File: src/rtl/fft_frame_arbiter.sv
// Frame-level round-robin arbiter sharing one window/FFT input stream between two sample channels.
// Optional starvation timeout with zero padding of the stalled frame: define ARB_STARVE_TIMEOUT_EN.
module fft_frame_arbiter #(
  parameter int unsigned FFT_SIZE   = 4096,
  parameter int unsigned DATA_WIDTH = 16
`ifdef ARB_STARVE_TIMEOUT_EN
  ,
  parameter int unsigned TIMEOUT_CYCLES = 1024
`endif
) (
  input  logic                  clk,
  input  logic                  reset,
  input  logic                  s0_frame_req,
  input  logic                  s0_axis_tvalid,
  input  logic [DATA_WIDTH-1:0] s0_axis_tdata,
  output logic                  s0_axis_tready,
  input  logic                  s1_frame_req,
  input  logic                  s1_axis_tvalid,
  input  logic [DATA_WIDTH-1:0] s1_axis_tdata,
  output logic                  s1_axis_tready,
  output logic                  m_axis_tvalid,
  output logic [DATA_WIDTH-1:0] m_axis_tdata,
  output logic                  m_axis_tlast,
  output logic                  m_axis_tuser,
  input  logic                  m_axis_tready,
  output logic                  busy,
  output logic                  frame_done,
  output logic                  frame_err
);

  localparam int unsigned CW = $clog2(FFT_SIZE);
  localparam logic [CW-1:0] LAST_BEAT = CW'(FFT_SIZE - 1);

  typedef enum logic [1:0] {
    ST_IDLE   = 2'd0,
    ST_STREAM = 2'd1
`ifdef ARB_STARVE_TIMEOUT_EN
    ,
    ST_PAD    = 2'd2
`endif
  } state_t;

  state_t          r_state, w_state_nxt;
  logic [CW-1:0]   r_beat_cnt, w_beat_cnt_nxt;
  logic            r_grant, w_grant_nxt;
  logic            r_last_grant, w_last_grant_nxt;
  logic            r_frame_done, w_frame_done_nxt;
  logic            w_src_valid;
  logic [DATA_WIDTH-1:0] w_src_data;
  logic            w_is_last;

`ifdef ARB_STARVE_TIMEOUT_EN
  localparam int unsigned SW = $clog2(TIMEOUT_CYCLES + 1);
  localparam logic [SW-1:0] STALL_LIMIT = SW'(TIMEOUT_CYCLES - 1);

  logic            r_frame_err, w_frame_err_nxt;
  logic [SW-1:0]   r_stall_cnt, w_stall_cnt_nxt;

  assign frame_err = r_frame_err;
`else
  assign frame_err = 1'b0;
`endif

  assign frame_done  = r_frame_done;
  assign w_src_valid = r_grant ? s1_axis_tvalid : s0_axis_tvalid;
  assign w_src_data  = r_grant ? s1_axis_tdata : s0_axis_tdata;
  assign w_is_last   = (r_beat_cnt == LAST_BEAT);

  // Next-state and combinational stream mux; the only path from sources to the FFT is zero-latency.
  always_comb begin
    w_state_nxt      = r_state;
    w_beat_cnt_nxt   = r_beat_cnt;
    w_grant_nxt      = r_grant;
    w_last_grant_nxt = r_last_grant;
    w_frame_done_nxt = 1'b0;
`ifdef ARB_STARVE_TIMEOUT_EN
    w_frame_err_nxt  = 1'b0;
    w_stall_cnt_nxt  = r_stall_cnt;
`endif
    m_axis_tvalid    = 1'b0;
    m_axis_tdata     = '0;
    m_axis_tlast     = 1'b0;
    m_axis_tuser     = 1'b0;
    busy             = 1'b0;
    s0_axis_tready   = 1'b0;
    s1_axis_tready   = 1'b0;

    case (r_state)
      ST_IDLE: begin
`ifdef ARB_STARVE_TIMEOUT_EN
        w_stall_cnt_nxt = '0;
`endif
        if (s0_frame_req || s1_frame_req) begin
          w_grant_nxt    = (s0_frame_req && s1_frame_req) ? ~r_last_grant : s1_frame_req;
          w_beat_cnt_nxt = '0;
          w_state_nxt    = ST_STREAM;
        end
      end

      ST_STREAM: begin
        busy           = 1'b1;
        m_axis_tvalid  = w_src_valid;
        m_axis_tdata   = w_src_data;
        m_axis_tuser   = r_grant;
        m_axis_tlast   = w_is_last && w_src_valid;
        s0_axis_tready = ~r_grant & m_axis_tready;
        s1_axis_tready = r_grant & m_axis_tready;
        if (w_src_valid && m_axis_tready) begin
          w_beat_cnt_nxt = r_beat_cnt + CW'(1);
          if (w_is_last) begin
            w_state_nxt      = ST_IDLE;
            w_last_grant_nxt = r_grant;
            w_frame_done_nxt = 1'b1;
          end
        end
`ifdef ARB_STARVE_TIMEOUT_EN
        // Only an idle source counts as a stall; FFT back-pressure never does.
        if (w_src_valid) begin
          w_stall_cnt_nxt = '0;
        end else if (r_stall_cnt == STALL_LIMIT) begin
          w_stall_cnt_nxt = '0;
          w_state_nxt     = ST_PAD;
        end else begin
          w_stall_cnt_nxt = r_stall_cnt + SW'(1);
        end
`endif
      end

`ifdef ARB_STARVE_TIMEOUT_EN
      // Fill the rest of a starved frame with zeros so the FFT frame stays aligned.
      ST_PAD: begin
        busy          = 1'b1;
        m_axis_tvalid = 1'b1;
        m_axis_tuser  = r_grant;
        m_axis_tlast  = w_is_last;
        if (m_axis_tready) begin
          w_beat_cnt_nxt = r_beat_cnt + CW'(1);
          if (w_is_last) begin
            w_state_nxt      = ST_IDLE;
            w_last_grant_nxt = r_grant;
            w_frame_done_nxt = 1'b1;
            w_frame_err_nxt  = 1'b1;
          end
        end
      end
`endif

      default: w_state_nxt = ST_IDLE;
    endcase
  end

  // last_grant resets to 1 so channel 0 wins the first tie.
  always_ff @(posedge clk or posedge reset) begin
    if (reset) begin
      r_state      <= ST_IDLE;
      r_beat_cnt   <= '0;
      r_grant      <= 1'b0;
      r_last_grant <= 1'b1;
      r_frame_done <= 1'b0;
`ifdef ARB_STARVE_TIMEOUT_EN
      r_frame_err  <= 1'b0;
      r_stall_cnt  <= '0;
`endif
    end else begin
      r_state      <= w_state_nxt;
      r_beat_cnt   <= w_beat_cnt_nxt;
      r_grant      <= w_grant_nxt;
      r_last_grant <= w_last_grant_nxt;
      r_frame_done <= w_frame_done_nxt;
`ifdef ARB_STARVE_TIMEOUT_EN
      r_frame_err  <= w_frame_err_nxt;
      r_stall_cnt  <= w_stall_cnt_nxt;
`endif
    end
  end

endmodule

File: config.mk
export PLATFORM = asap7
export DESIGN_NAME = fft_frame_arbiter
export DESIGN_NICKNAME = d
export VERILOG_FILES = /design/src/rtl/fft_frame_arbiter.sv
export SDC_FILE = /design/constraint.sdc
export NUM_CORES = 1
export LEC_CHECK = 0
export BUFFER_PORTS_ARGS = -buffer_cell BUFx4_ASAP7_75t_R
export CORE_ASPECT_RATIO = 0.9
export CORE_MARGIN = 1.5
export CORE_UTILIZATION = 31
export CORNER = WC
export CTS_CLUSTER_SIZE = 16
export DETAILED_ROUTE_END_ITERATION = 10
export GPL_TIMING_DRIVEN = 0
export SYNTH_ARGS = -nofsm -noshare
export SYNTH_HDL_FRONTEND = slang
export SYNTH_SLANG_ARGS = --single-unit
File: constraint.sdc
# times in ps, capacitances in fF
create_clock -name clk -period 633 [get_ports clk]
set_input_delay 189.9 -clock clk [delete_from_list [all_inputs] [get_ports clk]]
set_output_delay 189.9 -clock clk [all_outputs]
set_load 2 [all_outputs]
After elaboration in Yosys (flattened, before gate mapping):

Index checks and enable logic that the tools add are counted.
Widths: inputs -> output; s select.

* eq/ne operators: 5
* muxes and demuxes: 20
* $add $sub $neg: 1
* bitwise gates (word level): 4
* reduce and logical (&&, ||, !) cells: 10

Operators with widths (count)
* $mux 16: 2
* $mux 12: 2
* $pmux 12 s2: 1
* $add 12x1->12 const B: 1
* $eq 12x12->1 const B: 1
* $mux 1: 11
* $reduce_and 3->1: 3
* $mux 2: 3
* $ne 2x2->1 const B: 3
* $pmux 2 s2: 1
* $logic_and 1x1->1: 3
* $and 1x1->1: 2
* $eq 2x1->1 const B: 1
* $logic_not 2->1: 1
* $not 1->1: 2
* $reduce_and 2->1: 1
* $reduce_bool 2->1: 1
* $logic_or 1x1->1: 1

* register bits: 17
* output and inout bits: 24
* input bits: 39

Longest topological paths before layout:

Gate-level depths: netlist of the first run.

* word-level depth: 4
* gate-level depth with buffers: 7

Worst setup path after synthesis of the first run:

No wires, ideal clock.

* path type: register to output
* start: reg r_beat_cnt[4]
* end: out m_axis_tlast
* arrival time: 366.4 ps
* path buffers: 0
* setup slack: 76.7 ps
* data required time: 443.1 ps
* cell stages (with the launch flop): 5
* cells stage by stage: DFFASRHQNx1 OR4x1 OR4x1 OR5x1 INVx1

* word-level cells in the longest chain between the ends: 3

RTL lines
* from (decl): line 44 `logic [CW-1:0] r_beat_cnt, w_beat_cnt_nxt;`
* from (signal assigned): line 166 `r_beat_cnt <= w_beat_cnt_nxt;`
* $eq 12x12->1: line 67 `assign w_is_last = (r_beat_cnt == LAST_BEAT);`
* $logic_and 1x1->1: line 105 `m_axis_tlast = w_is_last && w_src_valid;`
* $mux 1: line 88 `case (r_state)`
* to (decl): line 23 `output logic m_axis_tlast,`

No other way between the ends.

Final worst setup path of the first run:

* start: reg r_beat_cnt[1]
* end: out m_axis_tlast

The elaborated chain is that of the path after synthesis.

==> results of run 1 <==
-- cell usage in the layout, fill, tap and decap left out --
master / instances
AND2x2: 34
AND3x1: 7
AND4x1: 1
AND5x1: 1
AO21x1: 19
AO32x1: 1
AOI211x1: 1
AOI21x1: 4
AOI221x1: 1
BUFx2: 23
BUFx3: 1
BUFx4: 62
BUFx8: 1
DFFASRHQNx1: 16
INVx1: 11
INVx2: 1
NAND2x1: 5
NOR2x1: 7
OA211x2: 1
OA21x2: 3
OAI21x1: 7
OR3x1: 4
OR4x1: 4
OR4x2: 2
OR5x1: 2
TIEHIx1: 16
TIELOx1: 1
XOR2x2: 1
-- area by class of cell --
| class | count | area (um^2) |
|---|---|---|
| plain buffers | 11 | 0.846 |
| clock buffers | 4 | 0.394 |
| fillers | 324 | 28.1 |
| inverters | 12 | 0.539 |
| multi-input cells | 105 | 10.1 |
| flip-flops and latches | 16 | 6.07 |
| well taps | 52 | 1.52 |
| tie cells | 17 | 0.744 |
| repair buffers | 72 | 7.03 |
-- critical path, delay by kind of cell, from the launching register on --
kind          cells  cell delay [ps]
simple gates      2              142
flops             1              111
buf+inv           3              107
-- power groups by stage --
stage	Clock (W)	Sequential [W]	Combinational [W]
2_1_floorplan	0	0.0000459	0.0000616
3_3_place_gp	0	0.0000473	0.0000897
3_5_place_dp	0	0.0000473	0.0000899
4_1_cts	0.0000154	0.0000446	0.0000966
5_1_grt	0.0000161	0.0000448	0.000104
6_report	0.0000152	0.0000442	0.0000985
-- what timing repair did --
action	CTS	global route
hold buffers	0	0
setup buffers	7	4
pin swaps	2	1
gates resized for setup	1	0
endpoints found under the setup margin	1	1
-- stage by stage --
stage	util (%)	cells	worst slack, ps	cell area, um^2	power [W]
6_report	49.2	289	17.2	27.2	0.000158
5_1_grt	49.2	289	0.942	27.2	0.000165
4_1_cts	48.7	285	7.69	26.9	0.000157
3_5_place_dp	47.0	274	11.3	26.0	0.000137
3_3_place_gp	47.0	274	12.1	26.0	0.000137
2_1_floorplan	-	161	76.7	18.3	0.000108
-- routing by layer --
layer  up-vias  share of wire, %  track usage (%)
M1         654                 -                -
M4          42                12             2.92
M3         108                42             8.94
M2         812                35             9.45
M7           -                 0                0
M6           0                 0                0
M5           0                10             3.27
-- path summary, 6_finish.rpt --
check / from / endpoint / slack [ps] / depth (start not counted)
worst max-delay path: r_beat_cnt[1]$_DFFE_PP0P_ / m_axis_tlast / 17 / 5
worst min-delay path: r_beat_cnt[11]$_DFFE_PP0P_ / r_beat_cnt[11]$_DFFE_PP0P_ / 95 / 1
worst max register to register: r_beat_cnt[1]$_DFFE_PP0P_ / r_last_grant$_DFFE_PP1P_ / 206 / 6
worst min register to register: r_beat_cnt[11]$_DFFE_PP0P_ / r_beat_cnt[11]$_DFFE_PP0P_ / 95 / 1
max in group asynchronous: reset / r_last_grant$_DFFE_PP1P_ / 351 / 2
min in group asynchronous: reset / r_beat_cnt[6]$_DFFE_PP0P_ / 183 / 2
-- registers in the layout, indices dropped and copies added (netlist names) --
signal,cells
frame_done,1
r_state,1
r_last_grant,1
r_beat_cnt,12
r_grant,1
-- kinds of logic (layout without fill, tap and decap cells) --
family,after synthesis,in the layout,share of synthesized area [%]
and+or+nand+nor,67,67,34.5
other,2,17,0.496
DFF,16,16,34.4
xor gates and xnor gates,1,1,0.910
AOI/OAI and AO/OA,37,37,21.9
buffers and inverters,23,99,7.78
==> impl_metrics.json, run 1 <==
{
  "status": "finished clean",
  "m2Wirelength_um": 159,
  "place.port_buffers": 61,
  "grt_pass1_vias": 1527,
  "route.detailed.drc": 0,
  "numCtsBuffers": 3,
  "cts_tree": "done",
  "drt_iter0_drc": 10,
  "synth-async-reset-ratio_pct": 100,
  "ctsRootBufferMaster": "BUFx2",
  "clock_latency_ps": 65,
  "antennaDiodeCount": 0,
  "synth_warnings": 1,
  "crit_path_top_delay_cell": "DFFASRHQNx1",
  "die_h_um": 10.2,
  "worstHoldPathType": "reg -> reg",
  "track_usage_pct": 4.96,
  "netSwitchingFraction_pct": 35.4,
  "p_sw_w": 0.0000559,
  "syn2layout_area_growth_pct": 54.5,
  "synth_area_leaders": "DFFASRHQNx1, AND2x2, AO21x1",
  "rsz0062_at_grt": "false",
  "cts_max_path_buffers": 2,
  "required_ps": 443,
  "cts.sinks": 16,
  "fmax_mhz": 1620,
  "die_w_um": 10.9,
  "wl_m4_um": 52,
  "pin_count": 63,
  "wl_per_cell_um": 1.55,
  "pwr-share-clk_pct": 9.6,
  "synthFlopType": "DFFASRHQNx1",
  "p_comb_share_pct": 62.4,
  "synth_commonest_cells": "AND2x2, AO21x1, DFFASRHQNx1, INVx1, BUFx2",
  "synth_top_area_share_pct": 34.4,
  "slew_violations": 0,
  "tightestPinTransition_ps": 216,
  "cp.arrival_ps": 426,
  "power_per_cell_area_nw_per_um2": 5800,
  "yosysMostFrequentCell": "AND2x2",
  "irDropWorstVdd_uv": 1150,
  "ys_types": 26,
  "vias": 1616,
  "syn_avg_cell_area_um2": 0.121,
  "drtAntennaViolNets": 0,
  "p_leak_nw": 326,
  "min_period_ps": 616,
  "finClkSkew_ps": 5.19,
  "hold-worst-slack_ps": 95.5,
  "ys_seq_area_share_pct": 34.4,
  "setup_viol": 0,
  "path_cells": "OR4x1 > BUFx4 > OR5x1 > INVx1 > BUFx4",
  "detail_route.first_pass.iterations": 2,
  "critPathMaxStageDelay_ps": 111,
  "clk_pin_slew_ps": 44,
  "crit_path_start_kind": "flop",
  "period_share_pct": 97.3,
  "routed_wl_um": 448,
  "gp_congestion": 0.530,
  "syn_area_um2": 17.6,
  "grt_start_max_net_pins": 17,
  "grt_overflow_total": 0,
  "grt_pass1_wl_um": 707,
  "wl_m3_um": 189,
  "final.setup.tns_ps": 0,
  "initial_utilization_pct": 31.8,
  "finalHoldViolCount": 0,
  "cpMostUsedCell": "BUFx4",
  "ys_seq_elements": 16,
  "cp-end-kind": "output pin",
  "nets": 277,
  "path_class": "reg -> out",
  "p_int_w": 0.000102,
  "netlist_instances": 146,
  "routed_via_density": 5.59,
  "critPathMaxFanout": 9,
  "core_um2": 55.3,
  "dp.final_hpwl_um": 369,
  "synth_largest_area_cell": "DFFASRHQNx1",
  "num_rows": 26,
  "max_slew_margin_pct": 32.3,
  "pwr-share-seq_pct": 28.0,
  "h-tree-depth": 1,
  "drive_gt1_share_pct": 54.4,
  "maxCapViolations": 0,
  "dieArea_um2": 111
}
Note: power is estimated with default switching activity, not from simulation.
==> inputs of run 2 (changes only) <==
Settings changed: REMOVE_ABC_BUFFERS from default to 1.
==> run 2 against run 1 <==
  * Sequential power is 3% higher
  * Fmax is 0.38% lower
  * Register-to-register slack worse by 52 ps
  * Clock skew is 0.41 ps higher
  * Routed wire length is 4.5% higher
  * Core utilization is 1.1 points lower
  * Design area is 2.2% lower
  * Clock-buffer cell count is 1 lower
  * Total power is 3.9% lower
==> impl_metrics.json, run 2 (synthesis results as in run 1) <==
{
  "final.setup.tns_ps": 0,
  "initial_utilization_pct": 31.8,
  "gp_congestion": 0.525,
  "cts_tree": "done",
  "finalHoldViolCount": 0,
  "fill_cells": 324,
  "num_rows": 26,
  "worstHoldPathType": "reg -> reg",
  "routed_wl_um": 468,
  "irDropWorstVdd_uv": 1070,
  "cp.arrival_ps": 428,
  "power_per_cell_area_nw_per_um2": 5700,
  "place.port_buffers": 61,
  "largest_register_ff_count": 12,
  "cts.sinks": 16,
  "wl_per_cell_um": 1.67,
  "h-tree-depth": 1,
  "tightestPinTransition_ps": 214,
  "clock_latency_ps": 63,
  "path_class": "reg -> out",
  "grt_pass1_wl_um": 716,
  "core_um2": 55.3,
  "grt_pass1_vias": 1482,
  "syn2layout_area_growth_pct": 51.1,
  "status": "finished clean",
  "pin_count": 63,
  "startpoint": "r_beat_cnt[6]$_DFFE_PP0P_",
  "drt_iter0_drc": 23,
  "worstHoldStart": "r_beat_cnt[11]$_DFFE_PP0P_",
  "track_usage_pct": 5.05,
  "numCtsBuffers": 3,
  "detail_route.first_pass.iterations": 2,
  "final_cell_mix": "BUFx4, AND2x2, AO21x1, DFFASRHQNx1, TIEHIx1",
  "die_h_um": 10.2,
  "r2r-end": "r_beat_cnt[3]$_DFFE_PP0P_",
  "die_w_um": 10.9,
  "finalWorstSetupSlack_ps": 14.9,
  "p_leak_nw": 317,
  "hold_depth": 1,
  "finClkSkew_ps": 5.60,
  "dp.final_hpwl_um": 365,
  "cp-end-kind": "output pin",
  "fmax_mhz": 1620,
  "maxCapViolations": 0,
  "antennaDiodeCount": 0,
  "critPathMaxFanout": 3,
  "required_ps": 443,
  "route.detailed.drc": 0,
  "clk_pin_slew_ps": 41,
  "cts_max_path_buffers": 2,
  "r2r_start": "r_state[0]$_DFFE_PP0P_",
  "layout_commonest_cell": "BUFx4",
  "rsz0062_at_grt": "false",
  "ctsRootBufferMaster": "BUFx2",
  "r2r_cells": 5,
  "grt_start_max_net_pins": 22,
  "reg2reg_slack_ps": 155,
  "max_slew_margin_pct": 33.1,
  "vias": 1584,
  "setup_viol": 0,
  "period_share_pct": 97.7,
  "slew_violations": 0,
  "drtAntennaViolNets": 0,
  "post-place-ws_ps": -126,
  "top_register": "r_beat_cnt",
  "routed_via_density": 5.66,
  "dieArea_um2": 111,
  "drive_gt1_share_pct": 53.5,
  "grt_overflow_total": 0,
  "hold_end": "r_beat_cnt[11]$_DFFE_PP0P_",
  "crit_path_start_kind": "flop",
  "nets": 269,
  "cts_hold_buf": 0,
  "min_period_ps": 618
}
-- run 2: cell type report --
class	count	area [um^2]	share of cell area, %
tie	17	0.744	2.79
inverter	12	0.569	2.13
multi-input combinational	105	10.1	38.0
clock buffer	3	0.219	0.821
sequential	16	6.07	22.8
tap	52	1.52	5.69
timing repair buffer	75	7.41	27.8
-- run 2: what timing repair did --
item,4_1_cts,5_1_grt
endpoints found under the hold margin,0,0
resized for setup,4,4
setup endpoints to repair,20,1
pin swaps,3,2
setup buffers,7,7
-- run 2: worst max-delay path, cell delays in order, from the launching register on --
cell         delay (ps)
DFFASRHQNx1         103
OR4x1                70
OR4x1                64
OR5x1                77
INVx1                23
BUFx6f               27
-- run 2: how the worst max path moves through the flow --
| stage | endpoint | slack [ps] | depth (start not counted) |
|---|---|---|---|
| finish | m_axis_tlast | 15 | 5 |
| global route | m_axis_tlast | 2 | 5 |
| CTS | m_axis_tlast | -5 | 5 |
| detailed placement | m_axis_tlast | -126 | 5 |
| global placement | m_axis_tlast | -129 | 5 |
| floorplan | m_axis_tlast | -16 | 4 |
-- run 2: layer usage --
metal  global-route usage (%)  wire length (um)
M7                          0                 0
M6                          0                 0
M5                       3.69                55
M4                       2.13                35
M3                       9.45               218
M2                       9.68               157
-- run 2: per-stage QoR --
step / total power [W] / utilization (%) / hold WS, ps / instance area [um^2] / instances
after CTS: 0.000148 / 47.0 / 94.3 / 26.0 / 273
after global routing: 0.000158 / 48.1 / 99.4 / 26.6 / 280
after detailed placement: 0.000133 / 45.5 / 93.1 / 25.2 / 263
final: 0.000152 / 48.1 / 93.1 / 26.6 / 280
after global placement: 0.000133 / 45.5 / 92.6 / 25.2 / 263
after floorplan: 0.000104 / - / 86.6 / 17.4 / 150
-- run 2: power breakdown --
part	switching, W	leakage [nW]	internal [W]
combinational	0.0000399	272	0.0000556
sequential	0.00000852	42.3	0.0000369
clock	0.00000673	2.83	0.00000382
==> inputs of run 3 (changes only) <==
Settings changed: GPL_TIMING_DRIVEN 0 to 1.
==> run 3 against run 2 <==
  * Critical path depth unchanged
  * Routed wire length is 0.21% higher
  * Total power up 2.5%
  * Critical endpoint unchanged
==> impl_metrics.json, run 3 (synthesis results as in run 1) <==
{
  "netSwitchingFraction_pct": 35.5,
  "max_slew_margin_pct": 32.9,
  "dp.final_hpwl_um": 387,
  "hold_end": "r_beat_cnt[11]$_DFFE_PP0P_",
  "cts_tree": "done",
  "p_sw_w": 0.0000552,
  "wl_m4_um": 35,
  "clock_latency_ps": 65,
  "clk_pin_slew_ps": 46,
  "pwr-share-seq_pct": 29.2,
  "finClkSkew_ps": 7.17,
  "placed_area_um2": 25.8,
  "p_comb_share_pct": 61.1,
  "nets": 274,
  "drt_iter0_drc": 21,
  "drive_gt1_share_pct": 53.4,
  "fmax_mhz": 1600,
  "period_share_pct": 98.8,
  "cts_hold_buf": 0,
  "worstHoldStart": "r_beat_cnt[11]$_DFFE_PP0P_",
  "num_rows": 26,
  "drtAntennaViolNets": 0,
  "power_per_cell_area_nw_per_um2": 5760,
  "crit_path_start_kind": "flop",
  "status": "finished clean",
  "power_w": 0.000156,
  "setup_viol": 0,
  "dieArea_um2": 111,
  "r2r_cells": 5,
  "layout_commonest_cell": "BUFx4",
  "vias": 1615,
  "largest_register_ff_count": 12,
  "cts.sinks": 16,
  "hold_depth": 1,
  "gp_congestion": 0.530,
  "min_period_ps": 625,
  "detail_route.first_pass.iterations": 2,
  "final_cell_mix": "BUFx4, AND2x2, BUFx2, AO21x1",
  "initial_utilization_pct": 31.8,
  "m2Wirelength_um": 164,
  "r2r_start": "r_state[0]$_DFFE_PP0P_",
  "cts_max_path_buffers": 2,
  "required_ps": 443,
  "irDropWorstVdd_uv": 1110,
  "antennaDiodeCount": 0,
  "hold-worst-slack_ps": 92.4,
  "top_register": "r_beat_cnt",
  "pwr-share-clk_pct": 9.7,
  "wl_per_cell_um": 1.64,
  "routed_wl_um": 469,
  "path_class": "reg -> out",
  "h-tree-depth": 1,
  "core_um2": 55.3,
  "slew_violations": 0,
  "tightestPinTransition_ps": 215,
  "die_h_um": 10.2,
  "p_int_w": 0.000100,
  "cp-end-kind": "output pin",
  "maxCapViolations": 0,
  "finalInstanceArea_um2": 27.0,
  "r2r-end": "r_beat_cnt[3]$_DFFE_PP0P_",
  "track_usage_pct": 5.14,
  "grt_overflow_total": 0,
  "wl_m3_um": 216,
  "rsz0062_at_grt": "true",
  "routed_via_density": 5.65,
  "die_w_um": 10.9,
  "critPathMaxFanout": 3,
  "grt_start_max_net_pins": 22,
  "ctsRootBufferMaster": "BUFx2",
  "place.port_buffers": 61,
  "cp.arrival_ps": 435,
  "grt_pass1_vias": 1511,
  "syn2layout_area_growth_pct": 53.3,
  "worstHoldPathType": "reg -> reg",
  "grt_pass1_wl_um": 731,
  "finalHoldViolCount": 0,
  "p_leak_nw": 323,
  "reg2reg_slack_ps": 174,
  "pin_count": 63,
  "numCtsBuffers": 3,
  "route.detailed.drc": 0
}
## run 3: cell count changes in the layout (fill, tap and decap cells not counted), sizes merged
cell,previous run,this run
BUF,78,84
## run 3: worst max path at each step
stage / startpoint / endpoint / cells after the start
after floorplan: r_grant$_DFFE_PP0P_ / m_axis_tlast / 4
after CTS: r_beat_cnt[5]$_DFFE_PP0P_ / m_axis_tlast / 5
after global placement: s0_axis_tvalid / m_axis_tlast / 6
after detailed placement: s0_axis_tvalid / m_axis_tlast / 6
after global routing: r_beat_cnt[4]$_DFFE_PP0P_ / m_axis_tlast / 5
final: r_beat_cnt[4]$_DFFE_PP0P_ / m_axis_tlast / 5
## run 3: timing repair
item | CTS | global route
gates cloned | 0 | 0
setup endpoints to repair | 1 | 17
setup buffers | 5 | 5
pin swaps | 3 | 3
gates resized for setup | 0 | 2
## run 3: cell type report
cell class	count	area, um^2
Clock buffer	4	0.394
Fill cell	328	28.3
Inverter	12	0.525
Multi-Input combinational cell	105	10.1
Sequential cell	16	6.07
Tap cell	52	1.52
Tie cell	17	0.744
Timing Repair Buffer	80	7.67
## run 3: layer usage
| metal | vias to the layer above | part of all wire, % | GRT usage, % |
|---|---|---|---|
| M3 | 97 | 46 | 9.45 |
| M7 | - | 0 | 0 |
| M6 | 0 | 0 | 0 |
| M1 | 648 | - | - |
| M4 | 50 | 7.5 | 2.10 |
| M2 | 820 | 35 | 10.2 |
| M5 | 0 | 11 | 3.62 |
## run 3: worst max-delay path: stages (launching register included)
cell and delay, ps:
DFFASRHQNx1 104, OR4x1 67, OR4x1 63, OR5x1 85, INVx1 23, BUFx6f 27
## run 3: through the flow
step                      utilization (%)  setup TNS [ps]  cells  worst slack, ps
after floorplan                         -           -16.2    150            -16.2
after global placement               46.7               0    272             34.0
after detailed placement             46.7               0    272             33.3
after CTS                            48.1               0    281            0.155
after global routing                 48.8           -4.84    286            -4.84
final                                48.8               0    286             7.69
## run 3: power groups by stage
stage / Sequential, W / Combinational (W) / Clock (W)
final: 0.0000455 / 0.0000951 / 0.0000151
after global routing: 0.0000462 / 0.0000999 / 0.0000161
after CTS: 0.0000462 / 0.0000928 / 0.0000154
after detailed placement: 0.0000476 / 0.0000890 / 0
after global placement: 0.0000476 / 0.0000889 / 0
after floorplan: 0.0000481 / 0.0000554 / 0
